## src/rtl/gb_oam_dma_engine.sv

```systemverilog
// OAM DMA engine: decodes CPU writes to the DMA register, waits a start delay,
// then copies XFER_LEN bytes from {src_page,idx} into OAM, one byte per
// CYCLES_PER_BYTE T-cycles. A register write during a run restarts it.
// Ports:
//   clk, reset                 T-clock, async active-high reset
//   addr, wr_en, data_i        CPU write bus
//   data_o                     DMA register readback
//   dma_start, dma_active      start-delay phase / bus+OAM ownership
//   dma_rd_req, dma_rd_addr    system read port, dma_rd_data returns source byte
//   oam_wr_en/idx/data         OAM byte write port
module gb_oam_dma_engine #(
  parameter logic [15:0] REG_ADDR        = 16'hFF46,
  parameter int unsigned XFER_LEN        = 160,
  parameter int unsigned CYCLES_PER_BYTE = 4,
  parameter int unsigned START_DELAY     = 1,
  parameter bit          MIRROR_ECHO     = 1'b1
) (
  input  logic        clk,
  input  logic        reset,
  input  logic [15:0] addr,
  input  logic        wr_en,
  input  logic [7:0]  data_i,
  output logic [7:0]  data_o,
  output logic        dma_start,
  output logic        dma_active,
  output logic        dma_rd_req,
  output logic [15:0] dma_rd_addr,
  input  logic [7:0]  dma_rd_data,
  output logic        oam_wr_en,
  output logic [7:0]  oam_wr_idx,
  output logic [7:0]  oam_wr_data
);

  localparam int unsigned SLOT_W = $clog2(CYCLES_PER_BYTE);
  localparam int unsigned DLY_W  = (START_DELAY > 1) ? $clog2(START_DELAY) : 1;
  localparam logic [SLOT_W-1:0] SLOT_LAST = SLOT_W'(CYCLES_PER_BYTE - 1);
  localparam logic [DLY_W-1:0]  DLY_LAST  = DLY_W'(START_DELAY - 1);
  localparam logic [7:0]        IDX_LAST  = 8'(XFER_LEN - 1);

  typedef enum logic [1:0] {
    S_IDLE  = 2'd0,
    S_DELAY = 2'd1,
    S_XFER  = 2'd2
  } state_e;

  state_e            state_q, state_d;
  logic [7:0]        reg_q, reg_d;
  logic [7:0]        idx_q, idx_d;
  logic [SLOT_W-1:0] slot_q, slot_d;
  logic [DLY_W-1:0]  dly_q, dly_d;
  logic              restart_q, restart_d;

  logic              trig_c;
  logic [7:0]        src_page_c;

  assign trig_c     = wr_en && (addr == REG_ADDR);
  // Echo RAM pages E0..FF alias work RAM C0..DF.
  assign src_page_c = (MIRROR_ECHO && (reg_q >= 8'hE0)) ? (reg_q - 8'h20) : reg_q;
  assign data_o     = reg_q;

  // State register.
  always_ff @(posedge clk or posedge reset) begin
    if (reset) begin
      state_q   <= S_IDLE;
      reg_q     <= 8'h00;
      idx_q     <= 8'h00;
      slot_q    <= '0;
      dly_q     <= '0;
      restart_q <= 1'b0;
    end else begin
      state_q   <= state_d;
      reg_q     <= reg_d;
      idx_q     <= idx_d;
      slot_q    <= slot_d;
      dly_q     <= dly_d;
      restart_q <= restart_d;
    end
  end

  // Next-state and output decode.
  always_comb begin
    state_d     = state_q;
    reg_d       = reg_q;
    idx_d       = idx_q;
    slot_d      = slot_q;
    dly_d       = dly_q;
    restart_d   = restart_q;
    dma_start   = 1'b0;
    dma_active  = 1'b0;
    dma_rd_req  = 1'b0;
    dma_rd_addr = 16'h0000;
    oam_wr_en   = 1'b0;
    oam_wr_idx  = 8'h00;
    oam_wr_data = 8'h00;

    case (state_q)
      S_IDLE: begin
      end
      S_DELAY: begin
        dma_start  = 1'b1;
        dma_active = restart_q;
        slot_d     = slot_q + SLOT_W'(1);
        if (slot_q == SLOT_LAST) begin
          slot_d = '0;
          if (dly_q == DLY_LAST) begin
            state_d   = S_XFER;
            dly_d     = '0;
            restart_d = 1'b0;
          end else begin
            dly_d = dly_q + DLY_W'(1);
          end
        end
      end
      S_XFER: begin
        dma_active  = 1'b1;
        dma_rd_req  = 1'b1;
        dma_rd_addr = {src_page_c, idx_q};
        slot_d      = slot_q + SLOT_W'(1);
        if (slot_q == SLOT_LAST) begin
          slot_d      = '0;
          oam_wr_en   = 1'b1;
          oam_wr_idx  = idx_q;
          oam_wr_data = dma_rd_data;
          idx_d       = idx_q + 8'd1;
          if (idx_q == IDX_LAST) begin
            state_d = S_IDLE;
          end
        end
      end
      default: begin
        state_d = S_IDLE;
      end
    endcase

    // A register write always wins; the write strobe above still fires this cycle.
    if (trig_c) begin
      reg_d     = data_i;
      state_d   = S_DELAY;
      idx_d     = 8'h00;
      slot_d    = '0;
      dly_d     = '0;
      restart_d = (state_q == S_XFER) ? 1'b1 : restart_q;
    end
  end

endmodule

```

## config.mk

```make
export PLATFORM = asap7
export DESIGN_NAME = gb_oam_dma_engine
export DESIGN_NICKNAME = d
export VERILOG_FILES = /design/src/rtl/gb_oam_dma_engine.sv
export SDC_FILE = /design/constraint.sdc
export NUM_CORES = 1
export LEC_CHECK = 0
export ABC_AREA = 1
export BUFFER_PORTS_ARGS = -buffer_cell BUFx2_ASAP7_75t_R
export CAP_MARGIN = 20
export CORE_ASPECT_RATIO = 0.7
export CORE_MARGIN = 1
export CORE_UTILIZATION = 30
export CORNER = BC
export DETAILED_ROUTE_END_ITERATION = 8
export PLACE_DENSITY = 0.64
export SLEW_MARGIN = 20
export SYNTH_ARGS = -nofsm -noshare
export SYNTH_HDL_FRONTEND = slang
export SYNTH_SLANG_ARGS = --single-unit
```

## constraint.sdc

```tcl
# times in ps, capacitances in fF
create_clock -name clk -period 310 [get_ports clk]
set_input_delay 15.5 -clock clk [delete_from_list [all_inputs] [get_ports clk]]
set_output_delay 15.5 -clock clk [all_outputs]
set_load 0.5 [all_outputs]
```

# Word-level counts from Yosys, hierarchy flattened
# Cells that the tools add are included.
[word_totals] register_bits=22 inputBits=35 elab_cells=66 out_inout_bits=44
[classes] n_lt_le_gt_ge=1 mux=32 eq_ne=12 n_reduce_logical=11 n_addsub=4
[op_table] cell="$mux 8" n=8
[op_table] cell="$eq 16x16->1 const B" n=1
[op_table] cell="$mux 16" n=1
[op_table] cell="$mux 2" n=8
[op_table] cell="$mux 1" n=13
[op_table] cell="$ne 3x3->1 const B" n=4
[op_table] cell="$add 8x1->8 const B" n=1
[op_table] cell="$eq 8x8->1 const B" n=1
[op_table] cell="$ge 8x8->1 const B" n=1
[op_table] cell="$reduce_bool 2->1" n=4
[op_table] cell="$sub 8x6->8 const B" n=1
[op_table] cell="$pmux 2 s3" n=1
[op_table] cell="$reduce_and 5->1" n=1
[op_table] cell="$eq 2x2->1 const B" n=2
[op_table] cell="$ne 2x1->1 const B" n=2
[op_table] cell="$reduce_and 2->1" n=2
[op_table] cell="$reduce_and 4->1" n=1
[op_table] cell="$add 2x1->2 const B" n=1
[op_table] cell="$eq 2x1->1 const B" n=1
[op_table] cell="$logic_not 2->1" n=1
[op_table] cell="$ne 2x2->1 const B" n=1
[op_table] cell="$pmux 1 s2" n=1
[op_table] cell="$reduce_or 2->1" n=1
[op_table] cell="$add 1x1->1 const B" n=1
[op_table] cell="$logic_and 1x1->1" n=1

# Depth between registers and ports, before layout
# Gate-level depths: netlist (run 1).
[depth] word_depth=5 depth_mapped=9 depth_no_buf=8

# Least setup slack after synthesis (run 1)
# Ideal clock, no wire load.
[synth_timing] path_kind="register -> register" startpoint="register state_q[1]" endpoint="register state_q[1]" path_stages_with_launch=9 period_less_slack_ps=172.4 t_required_ps=295.1 setup_slack_ps=137.6 t_arrival_ps=157.5 path_buffers=0 setup_time_ps=14.9 path_cell_list="DFFASRHQNx1 INVx2 NOR2x2 NOR2x1 NOR2x1 INVx1 NAND2x1 NOR2x1 NOR2x1"
[synth_via] elab_chain_len=3 word_cells_on_any_way=11 classes_between="7 x eq/ne; 2 x mux; 2 x reduce/logical"
[synth_lines] element="from (decl)" line_no="46" source="state_e state_q, state_d;"
[synth_lines] element="from (signal assigned)" line_no="71" source="state_q <= state_d;"
[synth_lines] element="$eq 2x2->1, or another cell as far along" line_no="96" source="case (state_q)"
[synth_lines] element="$ne 3x3->1 (no line), or another cell as far along"
[synth_lines] element="$reduce_and 5->1 (no line) / $mux 2 (equally long branches)"
# Several ways; a longest one is shown, not always the timed one.
# A chain may end at the register's enable or synchronous reset.

# Worst setup path after layout (run 1)
[layout_timing] startpoint="register state_q[0]" endpoint="output oam_wr_idx[5]"
[layout_via] elab_chain_len=2
[layout_lines] element="$eq 2x2->1" line_no="96"
[layout_lines] element="$mux 8" line_no="96"
[layout_lines] element="to (decl)" line_no="30" source="output logic [7:0] oam_wr_idx,"
# Every way passes these cells.

==> results.md, run 1 <==
* Synthesis warning total at 1
* Starting Density at between 30 and 40%
* Wire per inst at approximately 1.5 um
* Mean Syn Cell Area at about 0.12 um2
* Pre-antenna DRT Iters at 3
* TritonCTS clock tree: built
* Synthesis-to-layout area growth at 37.5%
* Critical Path RT at 295 ps
* WP data arrival at about 220 ps
* # DRC at 0
* Total core area at roughly 77 um2
* Yosys top cell by area: DFFASRHQNx1
* Post-Place Cells at approximately 340
* Area of the multi-input gates at ~14 um2
* First-pass GRT wire length at approximately 840 um
* Critical Path Fanout Max at 15
* Setup TNS at 0 ps
* Pin count of the biggest net entering global routing at 22
* Final period utilization at between 70% and 80%
* Final worst slack at roughly 73 ps
* Worst skew pair latency at roughly 35 ps
* Outcome: completed
* H-Tree Level Count at 1
* Fin. Hold Viols at 0
* # IOs at between 70 and 80
* Max cap viols at 0
* Post-synthesis sequential area ratio at roughly a third
* # diodes at 0
* Fraction of layout instances using a drive strength above 1 at 36.2%
* CTS root buf: BUFx2
* Slew headroom at roughly 57%
* Synth Instances at between 150 and 200
* Total wire length at approximately 530 um
* RSZ-0062 raised after global routing: false
* PwrDens at around 5700 mW/mm2
* Die Wd at ~13 um
* Clk sinks at 21
* Hold WC Path Type: in -> reg
* Commonest non-fill, non-tap cells in the layout: BUFx2, NOR2x1, INVx1
* CP startpoint kind: flop
* IO Port Bufs at 78
* Unique masters post-synth at 23
* Critical path class: reg -> out
* Post-Syn Area at between 20 and 25 um2
* Leakage Power at ~0.017 uW
* Final slew viol count at 0
* Synth top area cells: DFFASRHQNx1, NOR2x1, NAND2x1, AND3x1, INVx1
* Worst Tran Pin Value at 136 ps
* Post-Route Utilization at between 40% and 50%
* Post-synth top area share at about 34%
* Post-CTS resize count at 0
* ANT nets after route at 0
* Max Fclk at roughly 4200 MHz
* Commonest non-fill, non-tap cell in the layout: BUFx2
* 1st-iter DRT viols at 21
* DR vias at a little under 2k
* Hold buffers post-CTS at 8
* Die ar. at ~120 um2
* Post-route insts no fill at roughly 360
* Number of global-route vias before repair at roughly 1.9k
* Postcts setup bufs at 0
* Fill count at between 400 and 500
* Total congestion overflow at 0
* FP Rows at 27
* Die Ht at between 9 and 10 um
* Worst Setup End Kind: output pin
* Vias per Instance at approximately 5.4
* Final HPWL DP at 421 um
* Placement Setup Slack at between 90 and 100 ps
* Clk buf depth at 2
* Layout Skew at around 3.2 ps
* Final net count at 340
* Total GRT Usage at between 5 and 6%
* Setup violations, final at 0
* Yosys reg bits at 21
* Max VDD drop at ~2.3 mV
* Area taken by flip-flops and latches at 7.96 um2
* Clock period minus worst slack at between 200 and 250 ps
* Worst-path clk slew at around 28 ps
* Placer Congestion at 0.544
* Total CTS buffers at 3
==> layer usage <==
layer	wire length, um	up-vias	GRT usage [%]
M1	-	794	-
M6	0	0	0
M3	244	105	10.3
M4	41	52	2.65
M7	0	-	0
M2	204	978	11.2
M5	38	0	2.25
==> power breakdown <==
group          leakage (uW)  switching, uW  total, uW  internal [uW]
combinational        0.0146           24.6       41.1           16.5
sequential          0.00237           2.54       76.3           73.8
clock              0.000359           33.0       68.0           35.0
==> worst paths after layout <==
path	slack [ps]	cells past startpoint	to	from
worst min register to register	41	1	slot_q[1]	slot_q[1]
worst min-delay path	1	3	data_o[1]	data_i[1]
min in group asynchronous	9	2	data_o[1]	reset
worst max-delay path	73	5	oam_wr_idx[5]	state_q[0]
worst max register to register	93	7	idx_q[7]	state_q[0]
max in group asynchronous	278	2	idx_q[6]	reset
==> Yosys cell counts (all sizes together) <==
library cell and count:
AND2 3, AND3 15, AO21 11, AOI21 3, AOI22 1, BUF 8
DFFASRHQN 21, INV 31, NAND2 29, NAND3 7, NOR2 55, NOR3 3
OA211 1, OAI21 6, OAI22 1, OR3 1, TIEHI 1
==> cell type report <==
type                            instances  share of cell area (%)
Tap cell                               54                    4.84
Clock buffer                            4                    1.39
Inverter                               31                    4.35
Timing Repair Buffer                   91                    20.4
Sequential cell                        21                    24.5
Multi-Input combinational cell        136                    41.7
Tie cell                               21                    2.82
==> through the flow <==
| step | hold slack [ps] | power (uW) | cell area, um2 |
|---|---|---|---|
| after floorplan | 18.4 | 103 | 24.5 |
| after global placement | 30.3 | 116 | 31.1 |
| after detailed placement | 30.4 | 116 | 31.1 |
| after CTS | 0.292 | 185 | 32.2 |
| after global routing | 0.274 | 191 | 32.5 |
| final | 1.09 | 185 | 32.5 |
==> registers in the layout, summed over array words and instances, names as in the netlist <==
register and flops:
data_o 8, idx_q 8, restart_q 1, state_q 2, slot_q 2
==> kinds of logic after synthesis <==
logic type	Yosys count	share of synthesized area [%]
buffers and inverters	39	8.75
other	1	0.185
DFF	21	33.7
and+or+nand+nor	113	47.2
AOI/OAI and AO/OA	23	10.2
==> worst max-delay path: stages (launching register included) <==
cell         delay (ps)
DFFASRHQNx1          73
NAND2x2              50
NOR2x1               21
NAND2x1              17
INVx1                 9
BUFx2                14
Power figures use the tool's default switching activity.
==> run 2: changes to the inputs <==
==> constraint.sdc (replaced) <==
# times in ps, capacitances in fF
create_clock -name clk -period 220 [get_ports clk]
set_input_delay 11 -clock clk [delete_from_list [all_inputs] [get_ports clk]]
set_output_delay 11 -clock clk [all_outputs]
set_load 0.5 [all_outputs]
==> results.md, run 2 (synthesis results as in run 1) <==
* Outcome: completed
* Worst-path clk slew at ~28 ps
* Placement-stage cell area at 31.7 um2
* R2r startpoint: state_q[1]
* CTS root buf: BUFx2
* Worst Tran Pin Value at approximately 130 ps
* M4 wire length at 48 um
* ANT nets after route at 0
* Max Fclk at slightly below 5000 MHz
* Top cell family by delay on the critical path: simple AND/OR/NAND/NOR gates
* Commonest non-fill, non-tap cells in the layout: BUFx2, NOR2x1, INVx1
* Worst path cell trace: NOR2x2 > NAND2x2 > NOR2x2 > BUFx2
* Clk sinks at 21
* Total congestion overflow at 0
* Starting Density at about 31%
* Hold WC Path Type: in -> async
* Setup violations, final at 0
* Total wire length at between 500 and 600 um
* Post-route design area at 33.3 um2
* Most common cell on crit path: NOR2x2
* TritonCTS clock tree: built
* Pre-antenna DRT Iters at 2
* Final net count at 349
* Final HPWL DP at approximately 440 um
* Fin. Hold Viols at 0
* WP data arrival at approximately 190 ps
* Number of global-route vias before repair at 1974
* 1st-iter DRT viols at 26
* # IOs at 79
* Max cap viols at 0
* Post-Place Cells at 347
* Die ar. at between 100 and 150 um2
* RSZ-0062 raised after global routing: false
* M3 wire length at 245 um
* Placer Congestion at roughly 0.53
* Clock period minus worst slack at 202 ps
* Critical path class: reg -> out
* Post-route insts no fill at 367
* Die Wd at ~13 um
* DR vias at 1980
* # DRC at 0
* Worst r2r dst: idx_q[7]
* Commonest non-fill, non-tap cell in the layout: BUFx2
* Leakage Power at ~0.018 uW
* H-Tree Level Count at 1
* Total core area at about 77 um2
* FP Rows at 27
* CP max-delay cell: DFFASRHQNx1
* CP startpoint kind: flop
* Total CTS buffers at 3
* Fraction of layout instances using a drive strength above 1 at a little under two fifths
* Critical Path Fanout Max at 8
* WL M2 at 196 um
* Total GRT Usage at under 10%
* Die Ht at 9.43 um
* IO Port Bufs at 78
* Max VDD drop at 2.75 mV
* First-pass GRT wire length at 872 um
* # diodes at 0
* Wire per inst at 1.44 um
* Critical Path RT at 209 ps
* Placement Setup Slack at between 30 and 40 ps
* Final period utilization at between 90% and 100%
* Final slew viol count at 0
* Setup TNS at 0 ps
* Clk buf depth at 2
* Slew headroom at between 50% and 60%
* PwrDens at 7990 mW/mm2
* Worst R2R Setup Slack at 33 ps
* Synthesis-to-layout area growth at 40.7%
* R2r worst-path depth at 6
* Slowest stage delay, CP at between 60 and 70 ps
* Worst Setup End Kind: output pin
* Final worst slack at around 18 ps
* Worst skew pair latency at ~35 ps
* Worst path bufs/invs at 1
* Post-Route Utilization at 43.1%
* Layout Skew at around 2.6 ps
* Vias per Instance at 5.40
* Pin count of the biggest net entering global routing at 22
## run 2: timing repair
| item | CTS | global route |
|---|---|---|
| setup buffers | 0 | 0 |
| endpoints found under the hold margin | 8 | 0 |
| hold buffers | 16 | 0 |
| gates resized for setup | 0 | 0 |
## run 2: how the worst max path moves through the flow
stage                         end  cells after the start  startpoint  slack, ps
global placement         idx_q[7]                      6  state_q[1]         40
detailed placement       idx_q[7]                      6  state_q[1]         35
finish              oam_wr_idx[4]                      4  state_q[1]         18
floorplan              state_q[1]                      8  state_q[1]         48
global route        oam_wr_idx[4]                      4  state_q[1]         11
CTS                 oam_wr_idx[1]                      4  state_q[1]         17
## run 2: worst register-to-register path, stage delays in order (launching register included)
cell and delay (ps):
DFFASRHQNx1 63, NOR2x2 26, NAND2x2 27, NOR2x2 20
NAND3x2 18, NOR3x1 13, NOR2x1 10
## run 2: per-stage QoR
stage               hold slack, ps  power (uW)
finish                        3.95         266
floorplan                     13.9         145
global route                  6.21         274
detailed placement            26.0         167
CTS                           4.67         268
global placement              25.8         166
## run 2: layer usage
metal  up-vias  part of all wire, %  track usage [%]
M1         812                    -                -
M2        1012                   37             11.1
M3         104                   46             11.3
M4          52                  9.1             2.78
M5           0                  7.0             1.96
M6           0                    0                0
M7           -                    0                0
## run 2: area by class of cell
class	instances	area (um2)
multi-input combinational	136	13.6
tie	21	0.919
fill	409	43.9
timing repair buffer	100	7.38
tap	54	1.57
sequential	21	7.96
clock buffer	4	0.452
inverter	31	1.41
## run 2: power by group
part           total [uW]  internal, uW  switching, uW  leakage, uW
clock                96.4          49.4           47.0     0.000359
sequential            107           104           3.22      0.00237
combinational        62.3          26.5           35.8       0.0156
total                 266           180           86.0       0.0183
==> run 3: changes to the inputs <==
--- a/config.mk
+++ b/config.mk
@@ -5,15 +5,14 @@
 export SDC_FILE = /design/constraint.sdc
 export NUM_CORES = 1
 export LEC_CHECK = 0
-export ABC_AREA = 1
 export BUFFER_PORTS_ARGS = -buffer_cell BUFx2_ASAP7_75t_R
 export CAP_MARGIN = 20
-export CORE_ASPECT_RATIO = 0.7
+export CORE_ASPECT_RATIO = 0.5
 export CORE_MARGIN = 1
 export CORE_UTILIZATION = 30
 export CORNER = BC
 export DETAILED_ROUTE_END_ITERATION = 8
-export PLACE_DENSITY = 0.64
+export PLACE_DENSITY = 0.66
 export SLEW_MARGIN = 20
 export SYNTH_ARGS = -nofsm -noshare
 export SYNTH_HDL_FRONTEND = slang
==> results.md, run 3 <==
* Outcome: completed
* Total GRT Usage at 5.76%
* Die Wd at approximately 14 um
* Vias per Instance at roughly 5.8
* RSZ-0062 raised after global routing: false
* Max VDD drop at between 4 and 5 mV
* Worst-path clk slew at approximately 19 ps
* Post-Syn Area at around 20 um2
* Clk sinks at 21
* CP startpoint kind: flop
* Synth top area cells: DFFASRHQNx1, AND3x1, NOR2x1, INVx1, AOI21x1
* Most common cell in the netlist: INVx1
* Worst Setup End Kind: output pin
* Total CTS buffers at 3
* Pre-antenna DRT Iters at 2
* 1st-iter DRT viols at 54
* Number of global-route vias before repair at between 1.5k and 2k
* Synthesis-to-layout area growth at 42.8%
* H-Tree Level Count at 1
* Yosys top cell by area: DFFASRHQNx1
* Commonest non-fill, non-tap cells in the layout: BUFx2, INVx1, AND3x1
* Hold WC Path Type: in -> async
* Final period utilization at between 90 and 100%
* Synthesis warning total at 1
* First-pass GRT wire length at between 700 and 800 um
* Fill count at 338
* Mean Syn Cell Area at 0.127 um2
* Pin count of the biggest net entering global routing at 22
* Ys flop type: DFFASRHQNx1
* Placer Congestion at roughly 0.52
* Final worst slack at around 16 ps
* Critical path class: reg -> out
* TritonCTS clock tree: built
* Yosys reg bits at 21
* # IOs at a little under 80
* Async SR Flop Fraction at 100%
* Post-synth top area share at ~40%
* Wire per inst at 1.61 um
* ANT nets after route at 0
* Max Fclk at just under 5000 MHz
* Post-synthesis sequential area ratio at roughly two fifths
* R2r worst-path depth at 4
* Setup violations, final at 0
* Clock period minus worst slack at just over 200 ps
* Fraction of layout instances using a drive strength above 1 at approximately 43%
* Placement Setup Slack at between 30 and 40 ps
* Synth top cells by count: INVx1, AND3x1, DFFASRHQNx1, NOR2x1
* Critical Path RT at 209 ps
* Slew headroom at between 50% and 60%
* Total wire length at 493 um
* WHS at a little under 2 ps
* CTS root buf: BUFx4
* Die Ht at around 7.8 um
* IO Port Bufs at 78
* Total core area at between 60 and 70 um2
* Die ar. at between 100 and 150 um2
* Total Power at between 400 and 500 uW
* Starting Density at 30.7%
* Worst skew pair latency at 40 ps
* Final slew viol count at 0
* R2r startpoint: idx_q[3]
* Max cap viols at 0
* Final HPWL DP at 401 um
* Post-route design area at ~29 um2
* FP Rows at 21
* Setup TNS at 0 ps
* Worst r2r dst: idx_q[6]
* Fin. Hold Viols at 0
* # diodes at 0
* Synth Instances at 158
* DR vias at around 1.8k
* Leakage Power at roughly 0.018 uW
* Unique masters post-synth at 28
* Placement-stage cell area at approximately 28 um2
* Clk buf depth at 2
* # DRC at 0
* Total congestion overflow at 0
* Layout Skew at 2.11 ps
* Commonest non-fill, non-tap cell in the layout: BUFx2
* WP data arrival at between 150 and 200 ps
* PwrDens at around 16000 mW/mm2
* Worst R2R Setup Slack at between 30 and 40 ps
* Critical Path Fanout Max at 11
* Worst Tran Pin Value at 131 ps
* Final net count at around 300
## run 3: cell count changes in the layout (fill, tap and decap cells not counted), sizes merged, moves of 6 or more
cell	before	now
NAND2	29	4
BUF	104	98
AND4	0	9
AOI21	3	9
AND3	15	23
NOR2	55	21
NAND3	7	1
AO21	11	3
## run 3: per-stage QoR
step                      cells  util, %
after floorplan             178        -
after global placement      294     42.2
after detailed placement    294     42.2
after CTS                   307     43.9
after global routing        307     43.9
final                       307     43.9
## run 3: worst max-delay path, stage by stage, from the launching register on
cell,delay (ps)
DFFASRHQNx1,54
OR2x2,29
OR3x2,43
NOR2x1,12
BUFx2,15
## run 3: how the worst max path moves through the flow
stage / slack, ps / startpoint / to / cells after the start
6_report: 16 / slot_q[0] / oam_wr_idx[1] / 4
5_1_grt: 10 / slot_q[0] / oam_wr_idx[0] / 4
4_1_cts: 3 / slot_q[0] / oam_wr_idx[1] / 4
3_5_place_dp: 38 / state_q[1] / dma_rd_addr[13] / 5
3_3_place_gp: 41 / idx_q[3] / idx_q[7] / 4
2_1_floorplan: 42 / idx_q[2] / idx_q[7] / 4
## run 3: logic make-up (layout without fill, tap and decap cells)
logic type / after synthesis / count (layout) / share of synthesized area [%]
other cells: 1 / 21 / 0.218
simple gates: 74 / 74 / 34.7
buf+inv: 38 / 125 / 10.7
compound gates: 19 / 19 / 10.7
xor+xnor: 5 / 5 / 4.00
flops: 21 / 21 / 39.7
## run 3: repair_timing
action | CTS | global route
endpoints found under the setup margin | 1 | 10
hold buffers | 8 | 0
gates resized for setup | 0 | 2
endpoints found under the hold margin | 8 | 0
setup buffers | 1 | 0
## run 3: layer usage
metal / vias up / global-route usage (%) / wire length (um)
M1: 717 / - / -
M2: 916 / 12.0 / 181
M3: 111 / 11.3 / 225
M4: 43 / 2.83 / 54
M5: 0 / 2.22 / 31
M6: 0 / 0 / 0
M7: - / 0 / 0
## run 3: where the power goes
group          switching, uW  internal (uW)
Sequential              37.8            161
Clock                   49.5           35.8
Combinational           68.1           99.1
## run 3: cell type report
class	count	area [um2]	area share [%]
Clock inverter	1	0.0875	0.305
Multi-Input combinational cell	98	9.91	34.6
Inverter	26	1.17	4.07
Timing Repair Buffer	95	7.06	24.6
Tap cell	42	1.22	4.28
Clock buffer	3	0.306	1.07
Sequential cell	21	7.96	27.8
Tie cell	21	0.919	3.21
